[src/rtl/uart_pkg.sv]
// Shared types and helpers for the UART FIFO.
//   trig_sel_e : encodings of the 2-bit trigger-level select input
//   cw_f       : width needed to hold an occupancy of 0..depth
package uart_pkg;

  typedef enum logic [1:0] {
    TRIG_1  = 2'd0,
    TRIG_4  = 2'd1,
    TRIG_8  = 2'd2,
    TRIG_14 = 2'd3
  } trig_sel_e;

  function automatic int cw_f(input int depth);
    return $clog2(depth + 1);
  endfunction

endpackage

[src/rtl/uart_fifo_ram.sv]
// Storage array for uart_fifo_param: DEPTH words of W bits.
// Ports:
//   clk    in  rising-edge clock
//   we     in  write enable
//   waddr  in  write address (AW bits)
//   wdata  in  write data (W bits)
//   raddr  in  read address (AW bits)
//   rdata  out asynchronous read data (W bits)
module uart_fifo_ram #(
  parameter int W     = 11,
  parameter int DEPTH = 16,
  parameter int AW    = 4
) (
  input  logic          clk,
  input  logic          we,
  input  logic [AW-1:0] waddr,
  input  logic [W-1:0]  wdata,
  input  logic [AW-1:0] raddr,
  output logic [W-1:0]  rdata
);

  logic [W-1:0] mem [DEPTH];

  // NOTE: the array has no reset; the occupancy count alone decides which
  // words are meaningful, and a reset would only cost area and routing.
  always_ff @(posedge clk) begin
    if (we) mem[waddr] <= wdata;
  end

  assign rdata = mem[raddr];

endmodule

[src/rtl/uart_fifo_param.sv]
// TX/RX FIFO for the 16550 UART; one instance per direction.
// First-word-fall-through circular buffer with occupancy count, trigger
// level, sticky overrun/underrun flags and per-entry error tags.
// Ports:
//   clk, rst_n          clock, asynchronous active-low reset
//   fifo_en             1 = DEPTH entries, 0 = 16450 single-entry mode
//   flush               synchronous clear of the contents
//   push, din, err_in   write request, data and error tag
//   pop                 read request (removes the head)
//   dout, err_out       head data/tag, 0 when empty
//   count, empty, full  occupancy status
//   trig_sel, trig      trigger-level select and count >= level
//   err_any             some stored entry carries a nonzero tag
//   overrun, underrun   sticky reject flags, cleared by flag_clr
module uart_fifo_param import uart_pkg::*; #(
  parameter  int DATA_W  = 8,
  parameter  int ERR_W   = 3,
  parameter  int DEPTH   = 16,
  parameter  int TRIG_L0 = 1,
  parameter  int TRIG_L1 = 4,
  parameter  int TRIG_L2 = 8,
  parameter  int TRIG_L3 = 14,
  localparam int CW      = cw_f(DEPTH),
  localparam int EW      = (ERR_W > 0) ? ERR_W : 1
) (
  input  logic              clk,
  input  logic              rst_n,
  input  logic              fifo_en,
  input  logic              flush,
  input  logic              push,
  input  logic [DATA_W-1:0] din,
  input  logic [EW-1:0]     err_in,
  input  logic              pop,
  output logic [DATA_W-1:0] dout,
  output logic [EW-1:0]     err_out,
  output logic [CW-1:0]     count,
  output logic              empty,
  output logic              full,
  input  logic [1:0]        trig_sel,
  output logic              trig,
  output logic              err_any,
  output logic              overrun,
  output logic              underrun,
  input  logic              flag_clr
);

  localparam int AW = $clog2(DEPTH);
  localparam int W  = DATA_W + EW;

  logic [AW-1:0] wr_ptr_q, wr_ptr_d, rd_ptr_q, rd_ptr_d;
  logic [CW-1:0] count_q, count_d, err_cnt_q, err_cnt_d;
  logic          overrun_q, overrun_d, underrun_q, underrun_d;
  logic          fifo_en_q, fifo_en_d;

  logic          clr, push_ok, pop_ok, tag_in_nz, tag_head_nz;
  logic [CW-1:0] cap, lvl;
  logic [EW-1:0] tag_in, rd_tag;
  logic [W-1:0]  rd_word;

  // With ERR_W = 0 the tag lane is a single constant-zero bit.
  assign tag_in = (ERR_W > 0) ? err_in : '0;

  uart_fifo_ram #(.W(W), .DEPTH(DEPTH), .AW(AW)) u_ram (
    .clk   (clk),
    .we    (push_ok),
    .waddr (wr_ptr_q),
    .wdata ({tag_in, din}),
    .raddr (rd_ptr_q),
    .rdata (rd_word)
  );

  assign rd_tag = (ERR_W > 0) ? rd_word[W-1:DATA_W] : '0;

  always_comb begin
    // NOTE: every signal gets a default first so no path leaves it
    // unassigned, which would otherwise infer a latch.
    wr_ptr_d   = wr_ptr_q;
    rd_ptr_d   = rd_ptr_q;
    count_d    = count_q;
    err_cnt_d  = err_cnt_q;
    overrun_d  = overrun_q;
    underrun_d = underrun_q;
    fifo_en_d  = fifo_en;

    // A mode change reuses the flush path so stale entries never leak
    // across the capacity switch.
    clr   = flush | (fifo_en ^ fifo_en_q);
    cap   = fifo_en_q ? CW'(DEPTH) : CW'(1);
    empty = (count_q == '0);
    full  = (count_q == cap);

    pop_ok      = pop & ~empty & ~clr;
    push_ok     = push & (~full | pop_ok) & ~clr;
    tag_in_nz   = |tag_in;
    tag_head_nz = |rd_tag;

    if (clr) begin
      wr_ptr_d  = '0;
      rd_ptr_d  = '0;
      count_d   = '0;
      err_cnt_d = '0;
    end else begin
      if (push_ok) wr_ptr_d = wr_ptr_q + AW'(1);
      if (pop_ok)  rd_ptr_d = rd_ptr_q + AW'(1);
      case ({push_ok, pop_ok})
        2'b10:   count_d = count_q + CW'(1);
        2'b01:   count_d = count_q - CW'(1);
        default: count_d = count_q;
      endcase
      case ({push_ok & tag_in_nz, pop_ok & tag_head_nz})
        2'b10:   err_cnt_d = err_cnt_q + CW'(1);
        2'b01:   err_cnt_d = err_cnt_q - CW'(1);
        default: err_cnt_d = err_cnt_q;
      endcase
    end

    // Clear first, then set, so a same-cycle set event wins.
    if (flag_clr) begin
      overrun_d  = 1'b0;
      underrun_d = 1'b0;
    end
    if (push & ~push_ok & ~clr) overrun_d  = 1'b1;
    if (pop & empty & ~clr)     underrun_d = 1'b1;

    case (trig_sel_e'(trig_sel))
      TRIG_1:  lvl = CW'(TRIG_L0);
      TRIG_4:  lvl = CW'(TRIG_L1);
      TRIG_8:  lvl = CW'(TRIG_L2);
      default: lvl = CW'(TRIG_L3);
    endcase
  end

  // NOTE: state registers use non-blocking assignment so every flop
  // samples the pre-edge values of the others.
  always_ff @(posedge clk or negedge rst_n) begin
    if (!rst_n) begin
      wr_ptr_q   <= '0;
      rd_ptr_q   <= '0;
      count_q    <= '0;
      err_cnt_q  <= '0;
      overrun_q  <= 1'b0;
      underrun_q <= 1'b0;
      fifo_en_q  <= 1'b1;
    end else begin
      wr_ptr_q   <= wr_ptr_d;
      rd_ptr_q   <= rd_ptr_d;
      count_q    <= count_d;
      err_cnt_q  <= err_cnt_d;
      overrun_q  <= overrun_d;
      underrun_q <= underrun_d;
      fifo_en_q  <= fifo_en_d;
    end
  end

  assign count    = count_q;
  assign dout     = empty ? '0 : rd_word[DATA_W-1:0];
  assign err_out  = empty ? '0 : rd_tag;
  assign trig     = fifo_en_q ? (count_q >= lvl) : ~empty;
  assign err_any  = (err_cnt_q != '0);
  assign overrun  = overrun_q;
  assign underrun = underrun_q;

endmodule

[config.mk]
export PLATFORM = ihp-sg13g2
export DESIGN_NAME = uart_fifo_param
export DESIGN_NICKNAME = d
export VERILOG_FILES = /design/src/rtl/uart_pkg.sv /design/src/rtl/uart_fifo_ram.sv /design/src/rtl/uart_fifo_param.sv
export SDC_FILE = /design/constraint.sdc
export NUM_CORES = 1
export LEC_CHECK = 0
export BUFFER_PORTS_ARGS = -buffer_cell sg13g2_buf_2
export CAP_MARGIN = 25
export CORE_MARGIN = 20
export CORE_UTILIZATION = 34
export CTS_CLUSTER_DIAMETER = 120
export CTS_CLUSTER_SIZE = 6
export DETAILED_ROUTE_END_ITERATION = 10
export HOLD_SLACK_MARGIN = 0.12
export RECOVER_POWER = 50
export SYNTH_ARGS = -nofsm -noshare
export SYNTH_HDL_FRONTEND = slang
export SYNTH_HIERARCHICAL = 1
export SYNTH_SLANG_ARGS = --single-unit
[constraint.sdc]
create_clock -name clk -period 2.85 [get_ports clk]
set_input_delay 0.855 -clock clk [delete_from_list [all_inputs] [get_ports clk]]
set_output_delay 0.855 -clock clk [all_outputs]
set_load 0.03 [all_outputs]
[ihp-sg13g2_excerpts/config.mk]
# From ihp-sg13g2/config.mk (excerpt)
# A value set with ?= is a default, which the design's own settings replace.
export DONT_USE_CELLS += \
sg13g2_lgcp_1 \
sg13g2_sighold \
sg13g2_slgcp_1 \
sg13g2_dfrbp_2
export IO_PLACER_V ?= Metal2
export IO_PLACER_H ?= Metal3
export CORE_MARGIN ?= 17.5
export PLACE_DENSITY ?= 0.65
export MIN_ROUTING_LAYER    ?= Metal2
export MAX_ROUTING_LAYER    ?= Metal5
[ihp-sg13g2_excerpts/tech.lef]
# From ihp-sg13g2/lef/sg13g2_tech.lef (excerpt)
LAYER Metal1
  TYPE ROUTING ;
  DIRECTION HORIZONTAL ;
  PITCH 0.42 ;
  WIDTH 0.16 ;
END Metal1
LAYER Metal2
  TYPE ROUTING ;
  DIRECTION VERTICAL ;
  PITCH 0.48 ;
  WIDTH 0.20 ;
END Metal2
LAYER Metal3
  TYPE ROUTING ;
  DIRECTION HORIZONTAL ;
  PITCH 0.42 ;
  WIDTH 0.20 ;
END Metal3
LAYER Metal4
  TYPE ROUTING ;
  DIRECTION VERTICAL ;
  PITCH 0.48 ;
  WIDTH 0.20 ;
END Metal4
LAYER Metal5
  TYPE ROUTING ;
  DIRECTION HORIZONTAL ;
  PITCH 0.42 ;
  WIDTH 0.20 ;
END Metal5
# From ihp-sg13g2/lef/sg13g2_stdcell.lef (excerpt)
SITE CoreSite
  CLASS CORE ;
  SIZE 0.48 BY 3.78 ;
END CoreSite
[ihp-sg13g2_excerpts/setRC.tcl]
# From ihp-sg13g2/setRC.tcl (excerpt)
# Resistance in kohm and capacitance in pF, per um of wire. Final timing uses extracted values instead.
set_layer_rc -layer Metal2 -resistance 2.53519E-03 -capacitance 1.69121E-04
set_layer_rc -layer Metal3 -resistance 1.54329E-03 -capacitance 1.82832E-04
set_layer_rc -layer Metal4 -resistance 6.31424E-04 -capacitance 1.66454E-04
set_layer_rc -layer Metal5 -resistance 6.84051E-04 -capacitance 8.57431E-05
set_wire_rc -signal -resistance 2.07259E-03 -capacitance 1.73072E-04
set_wire_rc -clock -resistance 2.48603E-03 -capacitance 1.44812E-04
[ihp-sg13g2_excerpts/cells.lib]
/* Excerpt of the cell library that the flow read, with its values unchanged. Cells: for some kinds
   of gate, the type with the most total area after synthesis of the first run. It also covers part
   of the worst setup path after layout of the first run. Delay tables are given for some arcs of
   that path, cut to the rows and columns near its slews and loads. Where several tables fit an
   arc's edges, the slowest sets its delay; tables that set no delay on this path are left out.
   Further tables are examples, with their first few index points only. Other cells, attributes and
   tables are omitted. */
/* ihp-sg13g2/lib/sg13g2_stdcell_typ_1p20V_25C.lib */
library (sg13g2_stdcell_typ_1p20V_25C) {
  delay_model : table_lookup;
  capacitive_load_unit (1,pf);
  leakage_power_unit : "1pW";
  time_unit : "1ns";
  voltage_unit : "1V";
  nom_temperature : 25;
  nom_voltage : 1.2;
  operating_conditions (sg13g2_stdcell_typ_1p20V_25C) {
    process : 1;
    temperature : 25;
    voltage : 1.2;
  }
  lu_table_template (TIMING_DELAY_7x7ds1) {
    variable_1 : input_net_transition;
    variable_2 : total_output_net_capacitance;
  }
  power_lut_template (passive_POWER_7x1ds1) {
    variable_1 : input_transition_time;
  }
  cell (sg13g2_a22oi_1) {
    area : 10.8486;
    pin (Y) {
      direction : "output";
      function : "!((A1*A2)+(B1*B2))";
      max_capacitance : 0.3;
      timing () {
        related_pin : "B1";
        timing_sense : negative_unate;
        timing_type : combinational;
        when : "(A1 * !A2)";
        cell_rise (TIMING_DELAY_7x7ds1) {
          index_1 ("0.0186, 0.0966");
          index_2 ("0.001, 0.0234");
          values ( \
            "0.0570122, 0.189285", \
            "0.0875936, 0.225227" \
          );
        }
      }
    }
    pin (A1) {
      direction : "input";
      capacitance : 0.00310361;
    }
    pin (A2) {
      direction : "input";
      capacitance : 0.00309569;
    }
    pin (B1) {
      direction : "input";
      capacitance : 0.00303787;
    }
    pin (B2) {
      direction : "input";
      capacitance : 0.00301539;
    }
  }
  cell (sg13g2_and2_1) {
    area : 9.072;
    pin (X) {
      direction : "output";
      function : "(A*B)";
      max_capacitance : 0.3;
      timing () {
        related_pin : "A";
        timing_sense : positive_unate;
        timing_type : combinational;
        cell_fall (TIMING_DELAY_7x7ds1) {
          index_1 ("0.0186, 0.0966");
          index_2 ("0.001, 0.0234, 0.039");
          values ( \
            "0.0563805, 0.112298, 0.147222", \
            "0.0899375, 0.147249, 0.182314" \
          );
        }
      }
    }
    pin (A) {
      direction : "input";
      capacitance : 0.00254256;
    }
    pin (B) {
      direction : "input";
      capacitance : 0.00253612;
    }
  }
  cell (sg13g2_buf_2) {
    area : 9.072;
    pin (X) {
      direction : "output";
      function : "A";
      max_capacitance : 0.6;
      timing () {
        related_pin : "A";
        timing_sense : positive_unate;
        timing_type : combinational;
        cell_fall (TIMING_DELAY_7x7ds1) {
          index_1 ("0.0186, 0.0966");
          index_2 ("0.001, 0.0468");
          values ( \
            "0.0610477, 0.122568", \
            "0.0973287, 0.160149" \
          );
        }
      }
    }
    pin (A) {
      direction : "input";
      capacitance : 0.00261926;
    }
  }
  cell (sg13g2_buf_8) {
    area : 23.5872;
    cell_leakage_power : 692.69;
    pin (X) {
      direction : "output";
      function : "A";
      max_capacitance : 2.4;
    }
    pin (A) {
      direction : "input";
      capacitance : 0.00856578;
    }
  }
  cell (sg13g2_dfrbpq_1) {
    area : 48.9888;
    cell_leakage_power : 510.516;
    pin (Q) {
      direction : "output";
      function : "IQ";
      max_capacitance : 0.3;
      timing () {
        related_pin : "CLK";
        timing_sense : non_unate;
        timing_type : rising_edge;
        cell_rise (TIMING_DELAY_7x7ds1) {
          index_1 ("0.0186, 0.0966, 0.174");
          index_2 ("0.039, 0.0648");
          values ( \
            "0.264872, 0.336742", \
            "0.303134, 0.374646", \
            "0.328671, 0.400172" \
          );
        }
      }
    }
    pin (CLK) {
      direction : "input";
      capacitance : 0.00276968;
      internal_power () {
        rise_power (passive_POWER_7x1ds1) {
          index_1 ("0.0186, 0.0966");
          values ( \
            "0.0110468, 0.0106605" \
          );
        }
      }
    }
    pin (D) {
      direction : "input";
      capacitance : 0.00141962;
    }
    pin (RESET_B) {
      direction : "input";
      capacitance : 0.00508666;
    }
    ff (IQ,IQN) {
      clear : "RESET_B'";
      clocked_on : "CLK";
      next_state : "D";
    }
  }
  cell (sg13g2_mux2_1) {
    area : 18.144;
    cell_leakage_power : 246.339;
    pin (X) {
      direction : "output";
      function : "(!S*A0)+(S*A1)";
      max_capacitance : 0.3;
    }
    pin (A0) {
      direction : "input";
      capacitance : 0.00278055;
    }
    pin (A1) {
      direction : "input";
      capacitance : 0.00288461;
    }
    pin (S) {
      direction : "input";
      capacitance : 0.00505031;
    }
  }
  cell (sg13g2_mux4_1) {
    area : 38.1024;
    pin (X) {
      direction : "output";
      function : "(A0*(!S0*!S1))+(A1*(S0*!S1))+(A2*(!S0*S1))+(A3*(S0*S1))";
      max_capacitance : 0.3;
      timing () {
        related_pin : "S0";
        timing_sense : negative_unate;
        timing_type : combinational;
        when : "(A2 * !A3 * S1)";
        cell_fall (TIMING_DELAY_7x7ds1) {
          index_1 ("0.3294, 0.6408");
          index_2 ("0.001, 0.0234");
          values ( \
            "0.296848, 0.377372", \
            "0.352369, 0.433161" \
          );
        }
      }
    }
    pin (A0) {
      direction : "input";
      capacitance : 0.0027824;
    }
    pin (A1) {
      direction : "input";
      capacitance : 0.00275974;
    }
    pin (A2) {
      direction : "input";
      capacitance : 0.00278105;
    }
    pin (A3) {
      direction : "input";
      capacitance : 0.00284281;
    }
    pin (S0) {
      direction : "input";
      capacitance : 0.00824878;
    }
    pin (S1) {
      direction : "input";
      capacitance : 0.00501805;
    }
  }
  cell (sg13g2_nand2_1) {
    area : 7.2576;
    pin (Y) {
      direction : "output";
      function : "!(A*B)";
      max_capacitance : 0.3;
      timing () {
        related_pin : "A";
        timing_sense : negative_unate;
        timing_type : combinational;
        cell_fall (TIMING_DELAY_7x7ds1) {
          index_1 ("0.0966, 0.174");
          index_2 ("0.001, 0.0234, 0.039");
          values ( \
            "0.0529312, 0.165599, 0.230177", \
            "0.0657727, 0.201198, 0.27019" \
          );
        }
      }
    }
    pin (A) {
      direction : "input";
      capacitance : 0.00288593;
    }
    pin (B) {
      direction : "input";
      capacitance : 0.00297812;
    }
  }
}
The excerpt's cells in the synthesized netlist of the first run
cells by type
  cell type                      number  area (um2)
  dfrbpq_1                       197     9650.8
  mux2_1                         168     3048.2
  mux4_1                         44      1676.5
  buf_8                          18      424.6
  a22oi_1                        27      292.9
  and2_1                         15      136.1
  nand2_1                        18      130.6
  buf_2                          3       27.2
  types not in the excerpt (23)  177     1823.5
  total                          667     17210.4

Worst setup path after layout of the first run, arc by arc
Extracted parasitics: loads include the wires, and delays are computed at the effective capacitance, not at the whole load.

start of the path
  kind = register to output
  clock arrival at the launching flip-flop = 0.3732 ns

arcs
  cell type  arc       edges         wire delay to the input (ns)  input transition (ns)  output load (pF)  cell delay (ns)  output arrival (ns)
  dfrbpq_1   CLK to Q  rise to rise  0.0000                        0.0268                 0.0598            0.3257           0.6990
  buf_1      A to X    rise to rise  0.0020                        0.2464                 0.0936            0.3799           1.0809
  mux4_1     S0 to X   rise to fall  0.0005                        0.3836                 0.0036            0.3161           1.3974
  a22oi_1    B1 to Y   fall to rise  0.0000                        0.0472                 0.0152            0.1534           1.5508
  nand2_1    A to Y    rise to fall  0.0004                        0.1628                 0.0072            0.1004           1.6516
  and2_1     A to X    fall to fall  0.0001                        0.0743                 0.0032            0.0858           1.7375
  buf_2      A to X    fall to fall  0.0000                        0.0246                 0.0337            0.1075           1.8450

at the end point
  data arrival time = 1.8455 ns
  data required time = 1.9950 ns
  path slack = 0.1495 ns

==> results of run 1 <==
==> state kept, by name, indices dropped and copies added (netlist names) <==
name / flops
count: 5
err_cnt_q: 5
fifo_en_q: 1
overrun: 1
rd_ptr_q: 4
u_ram/mem: 176
underrun: 1
wr_ptr_q: 4
==> cells in the final DEF (no fill, tap or decap), types with 6 or more instances in the layout <==
| master | instances |
|---|---|
| a21oi_1 | 8 |
| a22oi_1 | 27 |
| and2_1 | 15 |
| buf_1 | 73 |
| buf_16 | 16 |
| buf_2 | 41 |
| buf_8 | 37 |
| dfrbpq_1 | 197 |
| inv_1 | 13 |
| mux2_1 | 168 |
| mux2_2 | 11 |
| mux4_1 | 44 |
| nand2_1 | 18 |
| nand2b_1 | 6 |
| nand3_1 | 6 |
| nor2_1 | 36 |
| nor3_1 | 13 |
| nor4_1 | 6 |
| o21ai_1 | 6 |
| tiehi | 176 |
| xnor2_1 | 7 |
| xor2_1 | 13 |
==> kinds of logic (layout without fill, tap and decap cells) <==
group	count (synthesis)	count (layout)	share of synthesized area (%)
xor+xnor	20	20	1.69
simple gates	116	116	6.13
buf+inv	68	181	4.82
flops	197	197	56.1
compound gates	42	42	2.52
other cells	1	176	0.0422
mux	223	223	28.7
==> Yosys cell counts <==
cell type and n:
o21ai_1 6, mux2_2 11, or2_1 2, mux2_1 168, nand3_1 6, nand2b_2 1
a21oi_2 1, buf_4 7, nor4_2 2, nand2b_1 6, a22oi_1 27, nor2_1 36
buf_1 32, buf_8 18, and2_1 15, a21oi_1 8, nor4_1 4, nor3_1 9
tiehi 1, inv_1 8, nand4_1 4, buf_2 3, dfrbpq_1 197, nand2_1 18
xnor2_1 7, or4_1 2, nor3_2 4, nor2b_1 3, mux4_1 44, xor2_1 13
nand3b_1 4
==> power groups by stage <==
stage | Clock [mW] | Sequential (mW) | Combinational [mW]
4_1_cts | 2.56 | 3.95 | 0.437
2_1_floorplan | 0 | 3.98 | 0.317
3_5_place_dp | 0 | 3.99 | 0.434
5_1_grt | 2.68 | 3.96 | 0.475
3_3_place_gp | 0 | 3.99 | 0.431
6_report | 2.53 | 3.95 | 0.427
==> worst min-delay path: cells and delay by family (launching register included) <==
kind / cells / cell delay, ps
buffers and inverters: 1 / 30
DFF: 1 / 180
AOI/OAI and AO/OA: 1 / 40
==> metrics by stage <==
stage	setup WS [ps]	instance area, sq um	cells	hold WS [ps]	util (%)
2_1_floorplan	569	18500	842	298	-
3_3_place_gp	426	18700	901	278	38.0
3_5_place_dp	367	18700	901	282	38.0
4_1_cts	113	20300	955	291	41.2
5_1_grt	9.36	20200	955	301	41.0
6_report	150	20200	955	288	41.0
==> final cells by class <==
type | count | area (sq um)
fillers | 2911 | 29100
flip-flops and latches | 197 | 9650
multi-input cells | 401 | 6670
clock buffers | 49 | 1500
tie cells | 176 | 1280
repair buffers | 119 | 1010
inverters | 8 | 43.5
clock inverters | 5 | 27.2
==> worst max path at each step <==
stage / startpoint / endpoint / depth (start not counted)
2_1_floorplan: fifo_en / u_ram/mem[8][0] / 9
3_3_place_gp: fifo_en / u_ram/mem[6][7] / 8
3_5_place_dp: fifo_en / u_ram/mem[6][4] / 8
4_1_cts: rd_ptr_q[0] / err_out[0] / 7
5_1_grt: rd_ptr_q[0] / err_out[0] / 7
6_report: rd_ptr_q[2] / dout[4] / 6
==> metal layers <==
| layer | vias to the layer above | track usage, % | routed length, microns |
|---|---|---|---|
| Metal2 | 2502 | 12.7 | 14500 |
| Metal4 | 0 | 0.136 | 389 |
| Metal3 | 47 | 9.06 | 12600 |
| Metal5 | - | 0 | 0 |
| Metal1 | 3021 | - | - |
==> out/metrics.yaml, run 1 <==
outcome: "finished, violations left"
violations: "fanout limit"
clkSinkCount: 197
cts_inserted_buffers: 49
fp.dieH_microns: 265
via_per_inst: 5.83
p_sw_mw: 1.13
cp_num_buf_inv: 2
clock_path_buffers: 3
hold_viol_final: 0
skew_ps: 7.57
taps: 0
hold_class: "flop to flop"
hp-start: "overrun"
yosys_warnings: 4
clock_power_share_pct: 36.6
dr.pass1.iters: 4
drtAntennaViolNets: 0
crit_path_cell_trace: "buf_1, mux4_1, a22oi_1, nand2_1, and2_1, buf_2"
seq_power_share_pct: 57.2
cts.clk_slew.worst_paths_ps: 30
setup_viol: 0
min_to: "overrun"
drc: 0
synth_area_per_cell_sq_um: 25.8
grt_pass1_vias: 6296
worstSetupEndpointType: "output port"
nNetsFinal: 972
yosysSeqAreaShare_pct: 56.1
die_w_microns: 265
cp.arrival_ps: 1850
finalCriticalPeriod_ps: 2700
cts-root-buf: "buf_8"
slew_headroom_pct: 77.7
swShare_pct: 16.3
path_delay_family: "buffers and inverters"
crit_type: "flop to output port"
power_mw: 6.91
coreArea_sq_mm: 0.0493
tns_ps: 0
grt_antenna_before_repair: 0
worstMarginPinSlew_ps: 559
insertion_delay_ps: 380
initial_core_util_pct: 34.9
rrSetupSlack_ps: 620
grt_max_degree: 17
fin_crit_sh_pct: 94.8
reg2reg_depth: 10
drv_cap: 0
drv_fanout: 1
num_vias: 5570
power.leakage_nw: 1930
path_max_fanout: 8
cts_setup_buffers: 0
slowest_delay_ps: 380
io_buffers: 41
powerDensity_mw_per_mm2: 342
synth_top_area_share_pct: 56.1
start_kind: "flop"
drv_slew: 0
syn_to_final_growth_pct: 17.3
gp_congestion: 0.463
yosysTopAreaCell: "dfrbpq_1"
whs_path_depth: 2
synthCells: 667
insertedDiodeCount: 0
io_pins: 42
synth_cell_types: 31
cts_tree: "done"
wirelength_microns: 27400
drive_gt1_share_pct: 11.3
die_area_sq_mm: 0.0702
cts_hold_buf: 0
synth_area_sq_mm: 0.0172
track_usage_pct: 5.39
drt-wirelength-per-cell_microns: 28.7
grt.overflow.total: 0
fmax_mhz: 370
grt_pass1_wl_microns: 43600
yosys_register_bits: 197
r2r_end: "u_ram/mem[0][4]"
synth.area.top_cells: "dfrbpq_1 (56%), mux2_1 (18%), mux4_1 (9.7%)"
required_ps: 2000
slowest_stage: "buf_1"
hpwl_microns: 21200
drtIter0Drc: 211
rsz0062_at_grt: "no"
ctsResizeCount: 0
internal_power_mw: 5.78
timing.rr.start: "count[0]"
htreeDepth: 5
p_comb_share_pct: 6.2
ir_drop_mv: 3.68
row_count: 58
Note: power is estimated with default switching activity, not from simulation.
==> inputs of run 2 (changes only) <==
--- a/config.mk
+++ b/config.mk
@@ -14,6 +14,7 @@
 export DETAILED_ROUTE_END_ITERATION = 10
 export HOLD_SLACK_MARGIN = 0.12
 export RECOVER_POWER = 50
+export SETUP_SLACK_MARGIN = 0.4
 export SYNTH_ARGS = -nofsm -noshare
 export SYNTH_HDL_FRONTEND = slang
 export SYNTH_HIERARCHICAL = 1
==> out/metrics.yaml, run 2 (synthesis results as in run 1) <==
grt_pass1_wl_microns: 43700  # +0.13%
fp.dieH_microns: 265  # unchanged
power_mw: 6.93  # +0.21%
final_common_cell: "dfrbpq_1"
insertion_delay_ps: 380  # about the same
worstSetupEndpointType: "output port"
p_sw_mw: 1.13  # +0.28%
worstMarginPinSlew_ps: 594  # +35.1 ps
io_pins: 42  # unchanged
cts_inserted_buffers: 49  # unchanged
clock_power_share_pct: 36.5  # about the same
gp_congestion: 0.463  # unchanged
power.leakage_nw: 1920  # -0.53%
die_w_microns: 265  # unchanged
worst_slack_ps: 408  # +259 ps
skew_ps: 6.67  # -0.900 ps
drt-wirelength-per-cell_microns: 28.7  # -0.21%
grt_max_degree: 17  # unchanged
swShare_pct: 16.3  # about the same
postPlaceCellArea_sq_mm: 0.0187  # unchanged
finalCriticalPeriod_ps: 2440  # -259 ps
setup_viol: 0  # unchanged
p_comb_share_pct: 6.4  # +0.2 points
cts-root-buf: "buf_8"
num_vias: 5600  # +0.54%
hp-start: "overrun"
syn_to_final_growth_pct: 19.1
ir_drop_mv: 3.67  # -0.17%
hold_viol_final: 0  # unchanged
slew_headroom_pct: 76.3  # -1.4 points
fmax_mhz: 410  # +11%
drv_slew: 0  # unchanged
cp.arrival_ps: 1590  # -260 ps
clkSinkCount: 197  # unchanged
rsz0062_at_grt: "yes"
wl_metal3_microns: 12600  # +0.25%
design_area_sq_mm: 0.0205  # +1.5%
violations: "fanout limit"
cts.clk_slew.worst_paths_ps: 30  # about the same
required_ps: 2000  # about the same
crit_type: "flop to output port"
fin_crit_sh_pct: 85.7  # -9.1 points
taps: 0  # unchanged
hpwl_microns: 21200  # unchanged
min_to: "overrun"
rrSetupSlack_ps: 570  # -50 ps
reg2reg_depth: 10  # unchanged
path_max_fanout: 7  # -1
grt.overflow.total: 0  # unchanged
dp_slack_ps: 367  # unchanged
powerDensity_mw_per_mm2: 338  # -1.3%
die_area_sq_mm: 0.0702  # unchanged
track_usage_pct: 5.39  # +0.0055 points
io_buffers: 41  # unchanged
seq_power_share_pct: 57.1  # about the same
drive_gt1_share_pct: 13.2  # +1.9 points
regMostFlops: "u_ram/mem"
grt_antenna_before_repair: 0  # unchanged
wl_metal2_microns: 14700  # +1.8%
start_kind: "flop"
drtAntennaViolNets: 0  # unchanged
drv_cap: 0  # unchanged
clock_path_buffers: 3  # unchanged
cp-startpoint: "rd_ptr_q[2]"
tns_ps: 0  # unchanged
whs_path_depth: 2  # unchanged
wl_metal4_microns: 232  # -40%
grt_pass1_vias: 6296  # unchanged
drv_fanout: 1  # unchanged
initial_core_util_pct: 34.9  # unchanged
r2r_end: "u_ram/mem[0][4]"
drc: 0  # unchanged
cts_tree: "done"
coreArea_sq_mm: 0.0493  # unchanged
htreeDepth: 5  # unchanged
top_layer_used: "Metal4"
internal_power_mw: 5.80  # +0.20%
final_cell_mix: "dfrbpq_1 (196), tiehi (176), mux2_1 (168)"
outcome: "finished, violations left"
drtIter0Drc: 196  # -7.1%
insertedDiodeCount: 0  # unchanged
cts_hold_buf: 0  # unchanged
via_per_inst: 5.82  # -0.19%
wirelength_microns: 27600  # +0.52%
hold_class: "flop to flop"
row_count: 58  # unchanged
dr.pass1.iters: 4  # unchanged
nNetsFinal: 979  # +0.72%
largest_register_ffs: 176  # unchanged
timing.rr.start: "count[0]"
-- run 2: changes by cell type in the layout (fill, tap and decap cells not counted), sizes merged --
cell / change
buf: +7
-- run 2: critical path, cell delays in order (launching register included) --
cell and delay [ps]:
dfrbpq_1 260, buf_4 200, mux4_1 270, a22oi_1 90
nand2_1 160, and2_1 120, buf_2 110
-- run 2: power by group through the flow --
stage	clock network [mW]	registers [mW]	logic, mW
6_report	2.53	3.95	0.445
5_1_grt	2.68	3.96	0.490
4_1_cts	2.56	3.95	0.440
3_5_place_dp	0	3.99	0.434
3_3_place_gp	0	3.99	0.431
2_1_floorplan	0	3.98	0.317
-- run 2: per-layer routing --
layer | up-vias | GRT usage, %
Metal4 | 0 | 0.0557
Metal1 | 3034 | -
Metal2 | 2517 | 12.8
Metal3 | 49 | 9.07
Metal5 | - | 0
-- run 2: area by class of cell --
cell class | instances | area, sq um
clock buffers | 49 | 1500
fillers | 2892 | 28800
inverters | 8 | 43.5
multi-input cells | 401 | 6700
repair buffers | 126 | 1300
clock inverters | 5 | 27.2
tie cells | 176 | 1280
flip-flops and latches | 197 | 9650
-- run 2: what timing repair did --
action,4_1_cts,5_1_grt
endpoints found under the setup margin,11,11
resized for setup,15,27
setup buffers,2,5
pin swaps,0,11
-- run 2: worst max path at each step --
stage,to,slack [ps]
final,err_out[0],410
after global routing,err_out[0],280
after CTS,err_out[0],400
after detailed placement,u_ram/mem[6][4],370
after global placement,u_ram/mem[6][7],430
after floorplan,u_ram/mem[8][0],570
-- run 2: stage by stage --
step,hold WS [ps],std cells,utilization [%]
3_3_place_gp,278,901,38.0
6_report,288,962,41.6
2_1_floorplan,298,842,-
4_1_cts,291,957,41.3
5_1_grt,301,962,41.6
3_5_place_dp,282,901,38.0
